This design was run with a modified .lib file in place of the original IHP SG13G2 PDK's. Gate delays, capacitances and power were changed (see the excerpt below), so these are not the results of the original IHP SG13G2. The PDK's .lef, .gds and wire RC files are unchanged.

**src/rtl/div_pkg.sv**
```systemverilog
// Shared types and constants for the sequential 32-bit divider.
package div_pkg;

    localparam int DIV_W = 32;
    localparam int DIV_ITER = 32;
    localparam logic [31:0] DZ_QUOT = 32'hFFFF_FFFF;

    typedef enum logic [1:0] {
        IDLE,
        RUN,
        FIX,
        DONE
    } state_t;

endpackage

```
**src/rtl/addsub33.sv**
```systemverilog
// 33-bit adder/subtractor: sub=1 computes x + ~y + 1, with carry out.
module addsub33 (
    input  logic [32:0] x,
    input  logic [32:0] y,
    input  logic        sub,
    output logic [32:0] sum,
    output logic        cout
);

    logic [32:0] y_eff;

    assign y_eff = sub ? ~y : y;
    assign {cout, sum} = {1'b0, x} + {1'b0, y_eff} + {33'd0, sub};

endmodule

```
**src/rtl/div32_seq.sv**
```systemverilog
// Iterative non-restoring 32-bit divider, one quotient bit per cycle.
// Optional signed mode is built when DIV_SIGNED_EN is defined.
import div_pkg::*;

module div32_seq #(
    parameter int W     = DIV_W,
    parameter int CNT_W = 6
) (
    input  logic         clk,
    input  logic         rst,
    input  logic         start,
    input  logic         sign,
    input  logic [W-1:0] a,
    input  logic [W-1:0] b,
    output logic [W-1:0] q,
    output logic [W-1:0] r,
    output logic         busy,
    output logic         done,
    output logic         dz
);

    state_t state, state_nx;

    logic [CNT_W-1:0] cnt;
    logic [W:0]       pr;
    logic [W-1:0]     qr;
    logic [W-1:0]     dv;
    logic             zdiv;
    logic [W-1:0]     a_mag;
    logic [W-1:0]     b_mag;
    logic             neg_q_in;
    logic             neg_r_in;
    logic             neg_q;
    logic             neg_r;

    logic [W:0]   as_x;
    logic [W:0]   as_y;
    logic         as_sub;
    logic [W:0]   as_sum;
    logic         unused_cout;
    logic [W-1:0] r_fix;

    assign zdiv = (b == '0);

`ifdef DIV_SIGNED_EN
    // zero divisor keeps the raw dividend so r reports a unchanged
    assign a_mag = (sign & a[W-1] & ~zdiv) ? (~a + 1'b1) : a;
    assign b_mag = (sign & b[W-1]) ? (~b + 1'b1) : b;
    assign neg_q_in = sign & (a[W-1] ^ b[W-1]) & ~zdiv;
    assign neg_r_in = sign & a[W-1] & ~zdiv;
`else
    logic unused_sign;
    assign unused_sign = sign;
    assign a_mag = a;
    assign b_mag = b;
    assign neg_q_in = 1'b0;
    assign neg_r_in = 1'b0;
`endif

    assign as_x   = (state == FIX) ? pr : {pr[W-1:0], qr[W-1]};
    assign as_y   = {1'b0, dv};
    assign as_sub = (state == RUN) & ~pr[W];

    addsub33 u_addsub (
        .x    (as_x),
        .y    (as_y),
        .sub  (as_sub),
        .sum  (as_sum),
        .cout (unused_cout)
    );

    assign r_fix = pr[W] ? as_sum[W-1:0] : pr[W-1:0];

    always_ff @(posedge clk or posedge rst) begin
        if (rst) state <= IDLE;
        else     state <= state_nx;
    end

    // zero divisor spends its single busy cycle in FIX so done lands in cycle 2
    always_comb begin
        state_nx = state;
        case (state)
            IDLE: if (start) state_nx = zdiv ? FIX : RUN;
            RUN:  if (cnt == CNT_W'(W - 1)) state_nx = FIX;
            FIX:  state_nx = DONE;
            DONE: state_nx = IDLE;
            default: state_nx = IDLE;
        endcase
    end

    always_comb begin
        busy = (state == RUN) | (state == FIX);
        done = (state == DONE);
    end

    always_ff @(posedge clk or posedge rst) begin
        if (rst) begin
            cnt   <= '0;
            pr    <= '0;
            qr    <= '0;
            dv    <= '0;
            q     <= '0;
            r     <= '0;
            dz    <= 1'b0;
            neg_q <= 1'b0;
            neg_r <= 1'b0;
        end else begin
            case (state)
                IDLE: begin
                    if (start) begin
                        cnt   <= '0;
                        pr    <= '0;
                        qr    <= a_mag;
                        dv    <= b_mag;
                        dz    <= zdiv;
                        neg_q <= neg_q_in;
                        neg_r <= neg_r_in;
                    end
                end
                RUN: begin
                    pr  <= as_sum;
                    qr  <= {qr[W-2:0], ~as_sum[W]};
                    cnt <= cnt + 1'b1;
                end
                FIX: begin
                    if (dz) begin
                        q <= DZ_QUOT;
                        r <= qr;
                    end else begin
                        q <= neg_q ? (~qr + 1'b1) : qr;
                        r <= neg_r ? (~r_fix + 1'b1) : r_fix;
                    end
                end
                default: ;
            endcase
        end
    end

endmodule

```
**config.mk**
```make
export PLATFORM = ihp-sg13g2
export DESIGN_NAME = div32_seq
export DESIGN_NICKNAME = d
export VERILOG_FILES = /design/src/rtl/div_pkg.sv /design/src/rtl/addsub33.sv /design/src/rtl/div32_seq.sv
export SDC_FILE = /design/constraint.sdc
export NUM_CORES = 1
export LEC_CHECK = 0
export BUFFER_PORTS_ARGS = -buffer_cell sg13g2_buf_2
export CORE_UTILIZATION = 65
export CTS_CLUSTER_DIAMETER = 150
export DETAILED_ROUTE_END_ITERATION = 8
export LIB_FILES = /design/modified/sg13g2_stdcell_typ_1p20V_25C.lib
export PLACE_DENSITY = 0.88
export SYNTH_ARGS = -nofsm -noshare
export SYNTH_HDL_FRONTEND = slang
export SYNTH_HIERARCHICAL = 1
export SYNTH_SLANG_ARGS = --single-unit
```
**constraint.sdc**
```tcl
create_clock -name clk -period 10.5 [get_ports clk]
set_input_delay 1.575 -clock clk [delete_from_list [all_inputs] [get_ports clk]]
set_output_delay 1.575 -clock clk [all_outputs]
set_load 0.02 [all_outputs]
```
**ihp-sg13g2_excerpts/config.mk**
```make
# Excerpt of ihp-sg13g2/config.mk
# A value set with ?= is a default, which the design's own settings replace.
export DONT_USE_CELLS += \
sg13g2_lgcp_1 \
sg13g2_sighold \
sg13g2_slgcp_1 \
sg13g2_dfrbp_2
export MIN_ROUTING_LAYER    ?= Metal2
export MAX_ROUTING_LAYER    ?= Metal5
```
**ihp-sg13g2_excerpts/tech.lef**
```lef
# Excerpt of ihp-sg13g2/lef/sg13g2_tech.lef
LAYER Metal1
  TYPE ROUTING ;
  DIRECTION HORIZONTAL ;
  PITCH 0.42 ;
  WIDTH 0.16 ;
END Metal1
LAYER Metal2
  TYPE ROUTING ;
  DIRECTION VERTICAL ;
  PITCH 0.48 ;
  WIDTH 0.20 ;
END Metal2
LAYER Metal3
  TYPE ROUTING ;
  DIRECTION HORIZONTAL ;
  PITCH 0.42 ;
  WIDTH 0.20 ;
END Metal3
LAYER Metal4
  TYPE ROUTING ;
  DIRECTION VERTICAL ;
  PITCH 0.48 ;
  WIDTH 0.20 ;
END Metal4
LAYER Metal5
  TYPE ROUTING ;
  DIRECTION HORIZONTAL ;
  PITCH 0.42 ;
  WIDTH 0.20 ;
END Metal5
# Excerpt of ihp-sg13g2/lef/sg13g2_stdcell.lef
SITE CoreSite
  CLASS CORE ;
  SIZE 0.48 BY 3.78 ;
END CoreSite
```
**ihp-sg13g2_excerpts/setRC.tcl**
```tcl
# Excerpt of ihp-sg13g2/setRC.tcl
# Resistance in kohm and capacitance in pF, per um of wire. Final timing uses extracted values instead.
set_layer_rc -layer Metal2 -resistance 2.53519E-03 -capacitance 1.69121E-04
set_layer_rc -layer Metal3 -resistance 1.54329E-03 -capacitance 1.82832E-04
set_layer_rc -layer Metal4 -resistance 6.31424E-04 -capacitance 1.66454E-04
set_layer_rc -layer Metal5 -resistance 6.84051E-04 -capacitance 8.57431E-05
set_wire_rc -signal -resistance 2.07259E-03 -capacitance 1.73072E-04
set_wire_rc -clock -resistance 2.48603E-03 -capacitance 1.44812E-04
```
**ihp-sg13g2_excerpts/modified/cells.lib**
```liberty
/* Modified .lib (not the original IHP SG13G2 values) */
/* An excerpt, not the whole library; the values are the modified ones that the flow read. It holds,
   for a selection of cell families, the type with the most instances after synthesis of run 1. Some
   cells of the worst setup path after synthesis of run 1 are included. Delay tables are given for
   some arcs of that path, cut to the rows and columns near its slews and loads. Of an arc's
   conditions, only those that set its delay on the path are kept. The other tables are samples, cut
   to their first index points. Other cells, attributes and tables are omitted. */
/* /design/modified/sg13g2_stdcell_typ_1p20V_25C.lib (modified) */
library (sg13g2_stdcell_typ_1p20V_25C) {
  delay_model : table_lookup;
  capacitive_load_unit (1,pf);
  leakage_power_unit : "1pW";
  time_unit : "1ns";
  voltage_unit : "1V";
  nom_voltage : 1.2;
  power_lut_template (POWER_7x7ds1) {
    variable_1 : input_transition_time;
    variable_2 : total_output_net_capacitance;
  }
  lu_table_template (TIMING_DELAY_7x7ds1) {
    variable_1 : input_net_transition;
    variable_2 : total_output_net_capacitance;
  }
  power_lut_template (passive_POWER_7x1ds1) {
    variable_1 : input_transition_time;
  }
  cell (sg13g2_a21oi_1) {
    area : 9.072;
    cell_leakage_power : 89.2921;
    pin (Y) {
      direction : "output";
      function : "!((A1*A2)+B1)";
      max_capacitance : 0.3;
      timing () {
        related_pin : "A1";
        timing_sense : negative_unate;
        timing_type : combinational;
        cell_rise (TIMING_DELAY_7x7ds1) {
          index_1 ("0.0186, 0.0966");
          index_2 ("0.001, 0.0234");
          values ( \
            "0.0455029, 0.173342", \
            "0.0704684, 0.204827" \
          );
        }
      }
    }
    pin (A1) {
      direction : "input";
      capacitance : 0.00256183;
      rise_capacitance : 0.00253803;
      fall_capacitance : 0.00258563;
    }
    pin (A2) {
      direction : "input";
      capacitance : 0.00259207;
      rise_capacitance : 0.00263145;
      fall_capacitance : 0.00255269;
    }
    pin (B1) {
      direction : "input";
      capacitance : 0.00244655;
      rise_capacitance : 0.00250648;
      fall_capacitance : 0.00238662;
    }
  }
  cell (sg13g2_and2_1) {
    area : 9.072;
    cell_leakage_power : 61.9245;
    pin (X) {
      direction : "output";
      function : "(A*B)";
      max_capacitance : 0.3;
      timing () {
        related_pin : "A";
        timing_sense : positive_unate;
        timing_type : combinational;
        cell_rise (TIMING_DELAY_7x7ds1) {
          index_1 ("0.0186, 0.0966, 0.174");
          index_2 ("0.001, 0.0234");
          values ( \
            "0.0550269, 0.112118", \
            "0.0817444, 0.139643", \
            "0.0992771, 0.157862" \
          );
        }
      }
    }
    pin (A) {
      direction : "input";
      capacitance : 0.00259341;
      rise_capacitance : 0.00259526;
      fall_capacitance : 0.00259155;
    }
    pin (B) {
      direction : "input";
      capacitance : 0.00258684;
      rise_capacitance : 0.00264129;
      fall_capacitance : 0.00253239;
    }
  }
  cell (sg13g2_buf_16) {
    area : 45.36;
    pin (X) {
      direction : "output";
      function : "A";
      max_capacitance : 4.8;
      timing () {
        related_pin : "A";
        timing_sense : positive_unate;
        timing_type : combinational;
        cell_fall (TIMING_DELAY_7x7ds1) {
          index_1 ("0.0186, 0.0966");
          index_2 ("0.001, 0.3744");
          values ( \
            "0.0959468, 0.196931", \
            "0.152239, 0.25519" \
          );
        }
      }
    }
    pin (A) {
      direction : "input";
      capacitance : 0.0170499;
      rise_capacitance : 0.0173358;
      fall_capacitance : 0.016764;
    }
  }
  cell (sg13g2_buf_2) {
    area : 9.072;
    cell_leakage_power : 130.712;
    pin (X) {
      direction : "output";
      function : "A";
      max_capacitance : 0.6;
    }
    pin (A) {
      direction : "input";
      capacitance : 0.00261926;
      rise_capacitance : 0.002663;
      fall_capacitance : 0.00257552;
    }
  }
  cell (sg13g2_dfrbpq_1) {
    area : 48.9888;
    cell_leakage_power : 270.573;
    pin (Q) {
      direction : "output";
      function : "IQ";
      max_capacitance : 0.3;
      timing () {
        related_pin : "CLK";
        timing_sense : non_unate;
        timing_type : rising_edge;
        cell_rise (TIMING_DELAY_7x7ds1) {
          index_1 ("0.0186, 0.0966");
          index_2 ("0.001, 0.0234, 0.039");
          values ( \
            "0.171943, 0.243712, 0.291359", \
            "0.213271, 0.285672, 0.333447" \
          );
        }
      }
    }
    pin (CLK) {
      direction : "input";
      capacitance : 0.00216035;
      rise_capacitance : 0.00231609;
      fall_capacitance : 0.00197865;
      internal_power () {
        rise_power (passive_POWER_7x1ds1) {
          index_1 ("0.0186, 0.0966, 0.174");
          values ( \
            "0.0117096, 0.0113001, 0.0113281" \
          );
        }
      }
    }
    pin (D) {
      direction : "input";
      capacitance : 0.0011073;
      rise_capacitance : 0.00109943;
      fall_capacitance : 0.00111518;
    }
    pin (RESET_B) {
      direction : "input";
      capacitance : 0.00396759;
      rise_capacitance : 0.00397534;
      fall_capacitance : 0.00396114;
    }
    ff (IQ,IQN) {
      clear : "RESET_B'";
      clocked_on : "CLK";
      next_state : "D";
    }
  }
  cell (sg13g2_inv_1) {
    area : 5.4432;
    cell_leakage_power : 35.2818;
    pin (Y) {
      direction : "output";
      function : "!(A)";
      max_capacitance : 0.3;
    }
    pin (A) {
      direction : "input";
      capacitance : 0.00278143;
      rise_capacitance : 0.00283162;
      fall_capacitance : 0.00273124;
    }
  }
  cell (sg13g2_inv_2) {
    area : 7.2576;
    pin (Y) {
      direction : "output";
      function : "!(A)";
      max_capacitance : 0.6;
      timing () {
        related_pin : "A";
        timing_sense : negative_unate;
        timing_type : combinational;
        cell_fall (TIMING_DELAY_7x7ds1) {
          index_1 ("0.0186, 0.0966, 0.174");
          index_2 ("0.001, 0.0468, 0.078");
          values ( \
            "0.0233588, 0.0967503, 0.143311", \
            "0.0461944, 0.158286, 0.209304", \
            "0.057999, 0.204106, 0.264076" \
          );
        }
      }
    }
    pin (A) {
      direction : "input";
      capacitance : 0.00550463;
      rise_capacitance : 0.00560311;
      fall_capacitance : 0.00540615;
    }
  }
  cell (sg13g2_mux2_1) {
    area : 18.144;
    cell_leakage_power : 142.877;
    pin (X) {
      direction : "output";
      function : "(!S*A0)+(S*A1)";
      max_capacitance : 0.3;
      timing () {
        related_pin : "S";
        timing_sense : negative_unate;
        timing_type : combinational;
        when : "(A0 * !A1)";
        cell_fall (TIMING_DELAY_7x7ds1) {
          index_1 ("0.0186, 0.0966, 0.174, 0.3294");
          index_2 ("0.001, 0.0234");
          values ( \
            "0.169101, 0.249714", \
            "0.20983, 0.290356", \
            "0.235785, 0.316167", \
            "0.273014, 0.353511" \
          );
        }
      }
      internal_power () {
        related_pin : "S";
        rise_power (POWER_7x7ds1) {
          index_1 ("0.0186, 0.0966");
          index_2 ("0.001, 0.0234, 0.039");
          values ( \
            "0.0102568, 0.0106868, 0.0107179", \
            "0.0101535, 0.0105618, 0.0106278" \
          );
        }
      }
    }
    pin (A0) {
      direction : "input";
      capacitance : 0.00205761;
      rise_capacitance : 0.00208903;
      fall_capacitance : 0.00202618;
    }
    pin (A1) {
      direction : "input";
      capacitance : 0.00213461;
      rise_capacitance : 0.00216591;
      fall_capacitance : 0.00210332;
    }
    pin (S) {
      direction : "input";
      capacitance : 0.00373723;
      rise_capacitance : 0.00377148;
      fall_capacitance : 0.00370298;
    }
  }
  cell (sg13g2_nand2_1) {
    area : 7.2576;
    cell_leakage_power : 60.1217;
    pin (Y) {
      direction : "output";
      function : "!(A*B)";
      max_capacitance : 0.3;
    }
    pin (A) {
      direction : "input";
      capacitance : 0.00274163;
      rise_capacitance : 0.00278126;
      fall_capacitance : 0.00270201;
    }
    pin (B) {
      direction : "input";
      capacitance : 0.00282921;
      rise_capacitance : 0.00294123;
      fall_capacitance : 0.00271719;
    }
  }
  cell (sg13g2_nand3b_1) {
    area : 12.7008;
    pin (Y) {
      direction : "output";
      function : "!(!A_N*B*C)";
      max_capacitance : 0.3;
      timing () {
        related_pin : "B";
        timing_sense : negative_unate;
        timing_type : combinational;
        cell_fall (TIMING_DELAY_7x7ds1) {
          index_1 ("0.0966, 0.174");
          index_2 ("0.001, 0.0234");
          values ( \
            "0.0818382, 0.228198", \
            "0.0989961, 0.25961" \
          );
        }
      }
    }
    pin (A_N) {
      direction : "input";
      capacitance : 0.00211143;
      rise_capacitance : 0.00213989;
      fall_capacitance : 0.00208296;
    }
    pin (B) {
      direction : "input";
      capacitance : 0.00282444;
      rise_capacitance : 0.00292485;
      fall_capacitance : 0.00272401;
    }
    pin (C) {
      direction : "input";
      capacitance : 0.00284035;
      rise_capacitance : 0.00295559;
      fall_capacitance : 0.0027251;
    }
  }
  cell (sg13g2_nor2_2) {
    area : 10.8864;
    pin (Y) {
      direction : "output";
      function : "!(A+B)";
      max_capacitance : 0.3;
      timing () {
        related_pin : "A";
        timing_sense : negative_unate;
        timing_type : combinational;
        cell_rise (TIMING_DELAY_7x7ds1) {
          index_1 ("0.0186, 0.0966");
          index_2 ("0.001, 0.0234");
          values ( \
            "0.0319096, 0.0860244", \
            "0.0508098, 0.110887" \
          );
        }
      }
    }
    pin (A) {
      direction : "input";
      capacitance : 0.00638365;
      rise_capacitance : 0.00633336;
      fall_capacitance : 0.00643394;
    }
    pin (B) {
      direction : "input";
      capacitance : 0.00616475;
      rise_capacitance : 0.00632623;
      fall_capacitance : 0.00600326;
    }
  }
  cell (sg13g2_nor2b_1) {
    area : 9.072;
    cell_leakage_power : 48.1955;
    pin (Y) {
      direction : "output";
      function : "!(A+!B_N)";
      max_capacitance : 0.3;
    }
    pin (A) {
      direction : "input";
      capacitance : 0.00321583;
      rise_capacitance : 0.00329712;
      fall_capacitance : 0.00313454;
    }
    pin (B_N) {
      direction : "input";
      capacitance : 0.00249252;
      rise_capacitance : 0.00252574;
      fall_capacitance : 0.00245931;
    }
  }
  cell (sg13g2_o21ai_1) {
    area : 9.072;
    cell_leakage_power : 60.7872;
    pin (Y) {
      direction : "output";
      function : "!((A1+A2)*B1)";
      max_capacitance : 0.3;
      timing () {
        related_pin : "A2";
        timing_sense : negative_unate;
        timing_type : combinational;
        cell_fall (TIMING_DELAY_7x7ds1) {
          index_1 ("0.0186, 0.0966");
          index_2 ("0.001, 0.0234");
          values ( \
            "0.0353902, 0.120306", \
            "0.056309, 0.151867" \
          );
        }
      }
      internal_power () {
        related_pin : "B1";
        rise_power (POWER_7x7ds1) {
          index_1 ("0.0186, 0.0966, 0.174");
          index_2 ("0.001, 0.0234, 0.039");
          values ( \
            "0.001519, 0.00197964, 0.0019728", \
            "0.00138144, 0.00176794, 0.00180289", \
            "0.00151444, 0.00163819, 0.00176049" \
          );
        }
      }
    }
    pin (A1) {
      direction : "input";
      capacitance : 0.00370871;
      rise_capacitance : 0.0038106;
      fall_capacitance : 0.00360681;
    }
    pin (A2) {
      direction : "input";
      capacitance : 0.00367466;
      rise_capacitance : 0.00388029;
      fall_capacitance : 0.00346903;
    }
    pin (B1) {
      direction : "input";
      capacitance : 0.00353059;
      rise_capacitance : 0.00362958;
      fall_capacitance : 0.0034316;
    }
  }
  cell (sg13g2_or2_1) {
    area : 9.072;
    cell_leakage_power : 87.3202;
    pin (X) {
      direction : "output";
      function : "(A+B)";
      max_capacitance : 0.3;
    }
    pin (A) {
      direction : "input";
      capacitance : 0.00254281;
      rise_capacitance : 0.00253308;
      fall_capacitance : 0.00255254;
    }
    pin (B) {
      direction : "input";
      capacitance : 0.00236603;
      rise_capacitance : 0.00241943;
      fall_capacitance : 0.00231263;
    }
  }
  cell (sg13g2_or4_1) {
    area : 14.5152;
    pin (X) {
      direction : "output";
      function : "(A+B+C+D)";
      max_capacitance : 0.3;
      timing () {
        related_pin : "C";
        timing_sense : positive_unate;
        timing_type : combinational;
        cell_fall (TIMING_DELAY_7x7ds1) {
          index_1 ("0.0186, 0.0966, 0.174");
          index_2 ("0.001, 0.0234, 0.039");
          values ( \
            "0.142965, 0.217474, 0.253418", \
            "0.165004, 0.240063, 0.27586", \
            "0.183379, 0.259172, 0.295014" \
          );
        }
      }
    }
    pin (A) {
      direction : "input";
      capacitance : 0.00266549;
      rise_capacitance : 0.00267905;
      fall_capacitance : 0.00265192;
    }
    pin (B) {
      direction : "input";
      capacitance : 0.00257206;
      rise_capacitance : 0.00260822;
      fall_capacitance : 0.00253592;
    }
    pin (C) {
      direction : "input";
      capacitance : 0.00253832;
      rise_capacitance : 0.00259083;
      fall_capacitance : 0.00248582;
    }
    pin (D) {
      direction : "input";
      capacitance : 0.00245376;
      rise_capacitance : 0.00256117;
      fall_capacitance : 0.00234635;
    }
  }
  cell (sg13g2_tielo) {
    area : 7.2576;
    cell_leakage_power : 20.8253;
    pin (L_LO) {
      direction : "output";
      function : "0";
    }
  }
  cell (sg13g2_xnor2_1) {
    area : 14.5152;
    cell_leakage_power : 81.8021;
    pin (Y) {
      direction : "output";
      function : "!(A^B)";
      max_capacitance : 0.3;
      timing () {
        related_pin : "B";
        timing_sense : positive_unate;
        timing_type : combinational;
        when : "A";
        cell_fall (TIMING_DELAY_7x7ds1) {
          index_1 ("0.0186, 0.0966");
          index_2 ("0.001, 0.0234");
          values ( \
            "0.0827309, 0.187668", \
            "0.119552, 0.227264" \
          );
        }
      }
    }
    pin (A) {
      direction : "input";
      capacitance : 0.00483474;
      rise_capacitance : 0.00486328;
      fall_capacitance : 0.0048062;
    }
    pin (B) {
      direction : "input";
      capacitance : 0.00437595;
      rise_capacitance : 0.00439426;
      fall_capacitance : 0.00435763;
    }
  }
}
```
The following results are with the modified .lib, not the original.
* Use of the excerpt's cells after synthesis of run 1 *
cells by type
  cell type                      count  area of all instances (um^2)
  o21ai_1                        181    1642.0
  dfrbpq_1                       170    8328.1
  mux2_1                         166    3011.9
  inv_1                          110    598.8
  a21oi_1                        106    961.6
  nand2_1                        95     689.5
  xnor2_1                        76     1103.2
  buf_2                          51     462.7
  nor2b_1                        50     453.6
  or2_1                          21     190.5
  and2_1                         14     127.0
  nand3b_1                       5      63.5
  or4_1                          4      58.1
  buf_16                         3      136.1
  inv_2                          2      14.5
  nor2_2                         1      10.9
  tielo                          1      7.3
  types not in the excerpt (22)  400    4450.2
  total                          1456   22309.3

* Slew, load and delay along the worst setup path after synthesis of run 1 *
No wires, ideal clock.

launch
  path kind = reg-to-reg
  launch clock arrival = 0.0000 ns

arcs
  cell type  timing arc  edge in and out  input transition (ns)  fanout  output load (pF)  cell delay (ns)  arrival at the output (ns)
  dfrbpq_1   CLK -> Q    rise -> rise     0.0000                 1       0.0087            0.1867           0.1867
  buf_8      A -> X      rise -> rise     0.0514                 7       0.0237            0.1227           0.3094
  inv_2      A -> Y      rise -> fall     0.0407                 4       0.0159            0.0574           0.3668
  nor2_2     A -> Y      fall -> rise     0.0455                 3       0.0152            0.0741           0.4409
  buf_4      A -> X      rise -> rise     0.0672                 10      0.0366            0.1919           0.6328
  mux2_1     S -> X      rise -> fall     0.0827                 1       0.0168            0.2592           0.8920
  buf_16     A -> X      fall -> fall     0.0904                 9       0.0274            0.1551           1.0471
  xnor2_1    B -> Y      fall -> fall     0.0358                 4       0.0123            0.1442           1.1912
  nor4_1     C -> Y      fall -> rise     0.1055                 2       0.0072            0.1602           1.3515
  nor2_1     B -> Y      rise -> fall     0.1506                 1       0.0026            0.0466           1.3981
  or2_1      A -> X      fall -> fall     0.0319                 1       0.0035            0.0902           1.4883
  o21ai_1    A2 -> Y     fall -> rise     0.0257                 3       0.0101            0.1129           1.6012
  nand3b_1   B -> Y      rise -> fall     0.1221                 4       0.0129            0.1677           1.7689
  nand2_2    B -> Y      fall -> rise     0.1402                 2       0.0073            0.0699           1.8388
  a221oi_1   B1 -> Y     rise -> fall     0.0508                 1       0.0036            0.0679           1.9067
  buf_4      A -> X      fall -> fall     0.0698                 5       0.0176            0.1498           2.0565
  o21ai_1    A2 -> Y     fall -> rise     0.0457                 5       0.0166            0.1621           2.2187
  mux2_1     S -> X      rise -> fall     0.1782                 1       0.0025            0.2421           2.4608
  or4_1      C -> X      fall -> fall     0.0415                 2       0.0051            0.1631           2.6239
  a21oi_1    A1 -> Y     fall -> rise     0.0420                 1       0.0039            0.0697           2.6936
  o21ai_1    A2 -> Y     rise -> fall     0.0625                 1       0.0021            0.0516           2.7452
  mux2_1     A1 -> X     fall -> fall     0.0506                 1       0.0011            0.1346           2.8798

at the end point
  data arrival time = 2.8798 ns
  required time = 10.3633 ns
  slack = 7.4835 ns

The following results are with the modified .lib, not the original.
==> results of run 1 <==
-- path summary, 6_finish.rpt --
path                                       to  cells after the start
setup reg to reg            r[30]$_DFFE_PP0P_                     22
max in group asynchronous  pr[23]$_DFFE_PP0P_                      7
hold / removal             cnt[5]$_DFFE_PP0P_                      2
hold reg to reg            cnt[5]$_DFFE_PP0P_                      2
min in group asynchronous   qr[8]$_DFFE_PP0P_                      2
setup / recovery            r[30]$_DFFE_PP0P_                     22
-- cell usage in the layout, fill, tap and decap left out, types with 18 or more instances in the layout --
cell type	count
buf_1	155
inv_1	110
nor3_1	25
o21ai_1	179
nor4_1	18
mux2_1	166
buf_8	33
nand2_1	95
a22oi_1	62
buf_2	133
or2_1	21
a21o_1	19
a21oi_1	106
dfrbpq_1	170
xnor2_1	76
xor2_1	27
nor2b_1	50
nand3_1	36
nand2b_1	27
nor2_1	46
-- sequential cells by signal, summed over array words and instances, names as in the netlist --
signal  flops
r          32
q          32
cnt         6
qr         32
dv         32
dz          1
state       2
pr         33
-- stage by stage --
| step | hold slack, ns | total power [mW] |
|---|---|---|
| finish | 0.311 | 3.14 |
| global route | 0.333 | 3.32 |
| CTS | 0.308 | 3.12 |
| detailed placement | 0.296 | 2.54 |
| global placement | 0.290 | 2.48 |
| floorplan | 0.280 | 2.31 |
-- layout make-up --
| cell class | instances | area share (%) |
|---|---|---|
| multi-input combinational | 1023 | 47.5 |
| timing repair buffer | 278 | 9.28 |
| inverter | 113 | 2.56 |
| clock buffer | 59 | 6.47 |
| tie | 1 | 0.0298 |
| sequential | 170 | 34.2 |
-- power breakdown --
group / internal [mW] / total [mW] / switching, mW
Sequential: 1.14 / 1.23 / 0.0845
Combinational: 0.591 / 1.35 / 0.757
Clock: 0.363 / 0.567 / 0.203
-- routing by layer --
metal	vias to the layer above	part of all wire, %
Metal1	5485	-
Metal2	5246	55
Metal3	550	38
Metal4	0	7.1
Metal5	-	0
-- worst max-delay path: stages (launching register included) --
cell and delay [ns]:
dfrbpq_1 0.30, inv_2 0.12, nor2_2 0.06, buf_1 0.29, buf_1 0.34, buf_1 0.33
buf_1 0.33, buf_1 0.34, mux2_1 0.33, inv_1 0.14, a21oi_1 0.11, a21oi_1 0.08
o21ai_1 0.25, a22oi_1 0.13, or2_1 0.11, a21oi_1 0.09, a221oi_1 0.14, o21ai_1 0.30
mux2_1 0.28, or4_1 0.20, a21oi_1 0.09, o21ai_1 0.06, mux2_1 0.14
==> impl_metrics.toml, run 1 <==
[flow_run]
max_cap_violations = 0

[global_route]
grt_overflow = 0
grt.busiest_layer = "Metal2"
grt_first_pass_wirelength_um = 71200
grt_util_metal3_pct = 16.3
grt_max_degree = 17
global_route.usage.metal4_pct = 0.701
grt_pass1_vias = 10700
antenna_found_initial = 0
grt_util_all_layers_pct = 12.3
grtUsagemetal2_pct = 34.3

[clock_network]
cts_num_sinks = 170
postCtsResizedCells = 0
path_clk_slew_ns = 0.04
clock_latency_ns = 0.61
cts_setup_buffers = 0
clock_path_buffers = 3
ctsHtreeMaxLevel = 5
hold_buffers = 0
cts_tree = "built"
root_buffer = "buf_8"
numCtsBuffers = 49

[route]
wl_metal3_um = 17400
wl_um = 45400
route.detailed.drc = 0
wl_metal2_um = 24800
routedWlPerCell_um = 27.6
drt_pre_antenna_iters = 5
first_iter_violations = 829
vias = 11300
wl_metal4_um = 3230
ant_nets = 0
viasPerCell = 6.86

[worst_setup_path]
startpoint_type = "register"
critPathArrivalTime_ns = 5.17
startpoint = "state[1]$_DFFE_PP0P_"
crit_path_max_fanout = 8
endpoint_kind = "register"
crit_type = "register to register"
reg2reg_slack_ns = 5.80
r2r_start = "state[1]$_DFFE_PP0P_"
crit_required_ns = 10.98

[min_path]
hp-class = "register to register"
hold_start = "cnt[5]$_DFFE_PP0P_"

[timing]
drv_slew = 0
rsz0062_at_grt = "false"
max_freq_mhz = 213
tightest_slew_ns = 0.452
fin_crit_sh_pct = 44.7
clock_skew_ns = 0.00910
setup_ws_ns = 5.80
fanout_violations = 1
min_period_ns = 4.70
slew_headroom_pct = 82.0
fin_setup_tns_ns = 0
setup_viol = 0
hold_violations = 0

[die]
die_h_um = 220
num_rows = 48
start_util_pct = 66.4
io_pins = 135
taps = 0
dieWidth_um = 220
core-area_um2 = 33400
die-area_um2 = 48300

[yosys]
synth.net_count = 1514
synthCells = 1446
syn-cell-area_um2 = 22200
avgSynthCellArea_um2 = 15.4
ys_warn_count = 4

[power]
total_leakage_power_nw = 348
ir_drop_mv = 3.85
power.density_nw_per_um2 = 129

[placed_design]
dp_worst_setup_slack_ns = 5.91
io_buffers = 133
dpl_cell_area_um2 = 22800
place_inst = 1585
dp_hpwl_um = 34700
routabilityCongestion = 0.505

[layout]
finish.instance_area_um2 = 24400
finish.net_count = 1704
layout-drive-gt1-share_pct = 11.7
final-instance-count-excl-fill = 1644
utilization_pct = 72.8
diodes = 0
synthToLayoutAreaGrowth_pct = 9.61
multi_input_area_um2 = 11600
fillCellCount = 1442
final-seq-area_um2 = 8330

[run_status]
violations = "fanout limit"
outcome = "finished, violations left"
(Power assumes the default switching activity.)
==> run 2: changes to the inputs <==
Settings changed: ABC_AREA set to 1, CORE_UTILIZATION 65 to 54, PLACE_DENSITY 0.88 to 0.79.
Clock period 10.5 ns to 4.1 ns, I/O delays scaled along.
The following results are with the modified .lib, not the original.
==> run 2 against run 1 <==
  * Die area rose by 2.0%
  * Wire length shrank 14%
  * The flow still finishes with violations (fanout limit)
  * Highest routed layer unchanged
  * Fmax rose by 34%
  * First-iteration DRC count fell by 47%
  * Non-clock buffer count fell by 25
  * Synthesized cell count fell by 10%
  * Via count down 19%
  * Largest cell class unchanged
  * Clock skew grew 0.0090 ns
  * Critical endpoint is now r[26]$_DFFE_PP0P_
  * Critical path depth decreased by 3
==> impl_metrics.toml, run 2 <==
[timing]
drv_slew = 0
clock_skew_ns = 0.0181
slew_headroom_pct = 81.4
fin_crit_sh_pct = 85.3
max_freq_mhz = 286
min_period_ns = 3.50
fanout_violations = 1
setup_viol = 0
rsz0062_at_grt = "false"
tightest_slew_ns = 0.467
hold_violations = 0
fin_setup_tns_ns = 0

[global_route]
grt_pass1_vias = 9154
global_route.usage.metal4_pct = 0.258
grt_util_metal3_pct = 17.3
grt_overflow = 0
antenna_found_initial = 0
grt_util_all_layers_pct = 10.5
grt.busiest_layer = "Metal2"
grt_first_pass_wirelength_um = 60700
grt_max_degree = 17
grtUsagemetal2_pct = 25.3

[die]
core-area_um2 = 34600
num_rows = 49
io_pins = 135
dieWidth_um = 222
die-area_um2 = 49300
taps = 0
start_util_pct = 54.6
die_h_um = 222

[worst_setup_path]
crit_path_max_fanout = 8
endpoint_kind = "register"
reg2reg_slack_ns = 0.60
startpoint_type = "register"
critPathArrivalTime_ns = 3.96
crit_required_ns = 4.56
crit_type = "register to register"

[yosys]
synth.net_count = 1365
synthCells = 1297
syn-cell-area_um2 = 18900
avgSynthCellArea_um2 = 14.6
ys_warn_count = 4

[route]
drt_pre_antenna_iters = 4
ant_nets = 0
wl_um = 38900
first_iter_violations = 437
routedWlPerCell_um = 25.2
route.detailed.drc = 0
vias = 9113
viasPerCell = 5.91

[layout]
diodes = 0
finish.net_count = 1601
mostFrequentLayoutCells = "nor2_1 (216), a21oi_1 (175), dfrbpq_1 (170)"
final_common_cell = "nor2_1"
largest_register_ffs = 33
top_register = "pr"
synthToLayoutAreaGrowth_pct = 13.0
layout-drive-gt1-share_pct = 15.5

[clock_network]
root_buffer = "buf_8"
clock_latency_ns = 0.61
cts_num_sinks = 170
cts_setup_buffers = 0
postCtsResizedCells = 0
ctsHtreeMaxLevel = 5
hold_buffers = 0
path_clk_slew_ns = 0.04
clock_path_buffers = 3
cts_tree = "built"
numCtsBuffers = 49

[min_path]
hp-class = "input port to register"

[placed_design]
routabilityCongestion = 0.518
io_buffers = 133
dp_hpwl_um = 30900

[run_status]
violations = "fanout limit"
outcome = "finished, violations left"

[flow_run]
max_cap_violations = 0
## run 2: changes by cell type in the layout (fill, tap and decap cells not counted), moves of 27 or more
cell / change
a21oi_1: +69
a22oi_1: -30
buf_1: -29
inv_1: +55
mux2_1: -133
nand2_1: +53
nand3_1: -34
nor2_1: +170
nor2b_1: -27
o21ai_1: -93
xnor2_1: -49
## run 2: final timing paths
check,startpoint,cells after the start,endpoint
hold / removal,start,2,cnt[1]$_DFFE_PP0P_
setup reg to reg,state[0]$_DFFE_PP0P_,19,r[26]$_DFFE_PP0P_
hold reg to reg,cnt[1]$_DFFE_PP0P_,2,cnt[1]$_DFFE_PP0P_
max in group asynchronous,rst,5,pr[1]$_DFFE_PP0P_
min in group asynchronous,rst,2,qr[5]$_DFFE_PP0P_
setup / recovery,state[0]$_DFFE_PP0P_,19,r[26]$_DFFE_PP0P_
## run 2: area by class of cell
class	instances	area (um^2)
fillers	1814	13200
multi-input cells	883	8330
flip-flops and latches	170	8330
repair buffers	253	2100
clock buffers	59	1580
inverters	175	1020
tie cells	1	7.26
## run 2: metrics by stage
stage	worst slack (ns)	hold WS, ns	area, um^2	instances	utilization (%)
6_report	0.602	0.235	21400	1541	61.8
5_1_grt	0.245	0.196	21400	1541	61.8
4_1_cts	0.587	0.213	21400	1541	61.8
3_5_place_dp	0.645	0.290	19800	1482	57.2
3_3_place_gp	0.696	0.291	19800	1482	57.2
2_1_floorplan	0.161	0.278	18900	1297	-
## run 2: critical path, cell delays in order (launching register included)
cell      delay (ns)
dfrbpq_1        0.27
inv_4           0.07
nor2_2          0.12
inv_8           0.06
nor2_1          0.36
buf_8           0.30
buf_4           0.21
buf_1           0.32
buf_1           0.39
xor2_1          0.24
nor2_1          0.06
nor2_1          0.12
nand2_1         0.15
o21ai_1         0.11
nor2_1          0.07
xnor2_1         0.14
nand2_1         0.09
o21ai_1         0.08
nand2_1         0.11
a22oi_1         0.08
## run 2: routing by layer
| metal | vias up | wire, um | share of wire, % |
|---|---|---|---|
| Metal1 | 4758 | - | - |
| Metal3 | 211 | 17600 | 45 |
| Metal4 | 0 | 1280 | 3.3 |
| Metal5 | - | 0 | 0 |
| Metal2 | 4144 | 19900 | 51 |
Power of run 2 is left out: the tool's default activity adds up to more than one toggle a clock period on the data nets, which glitch-free logic cannot reach.
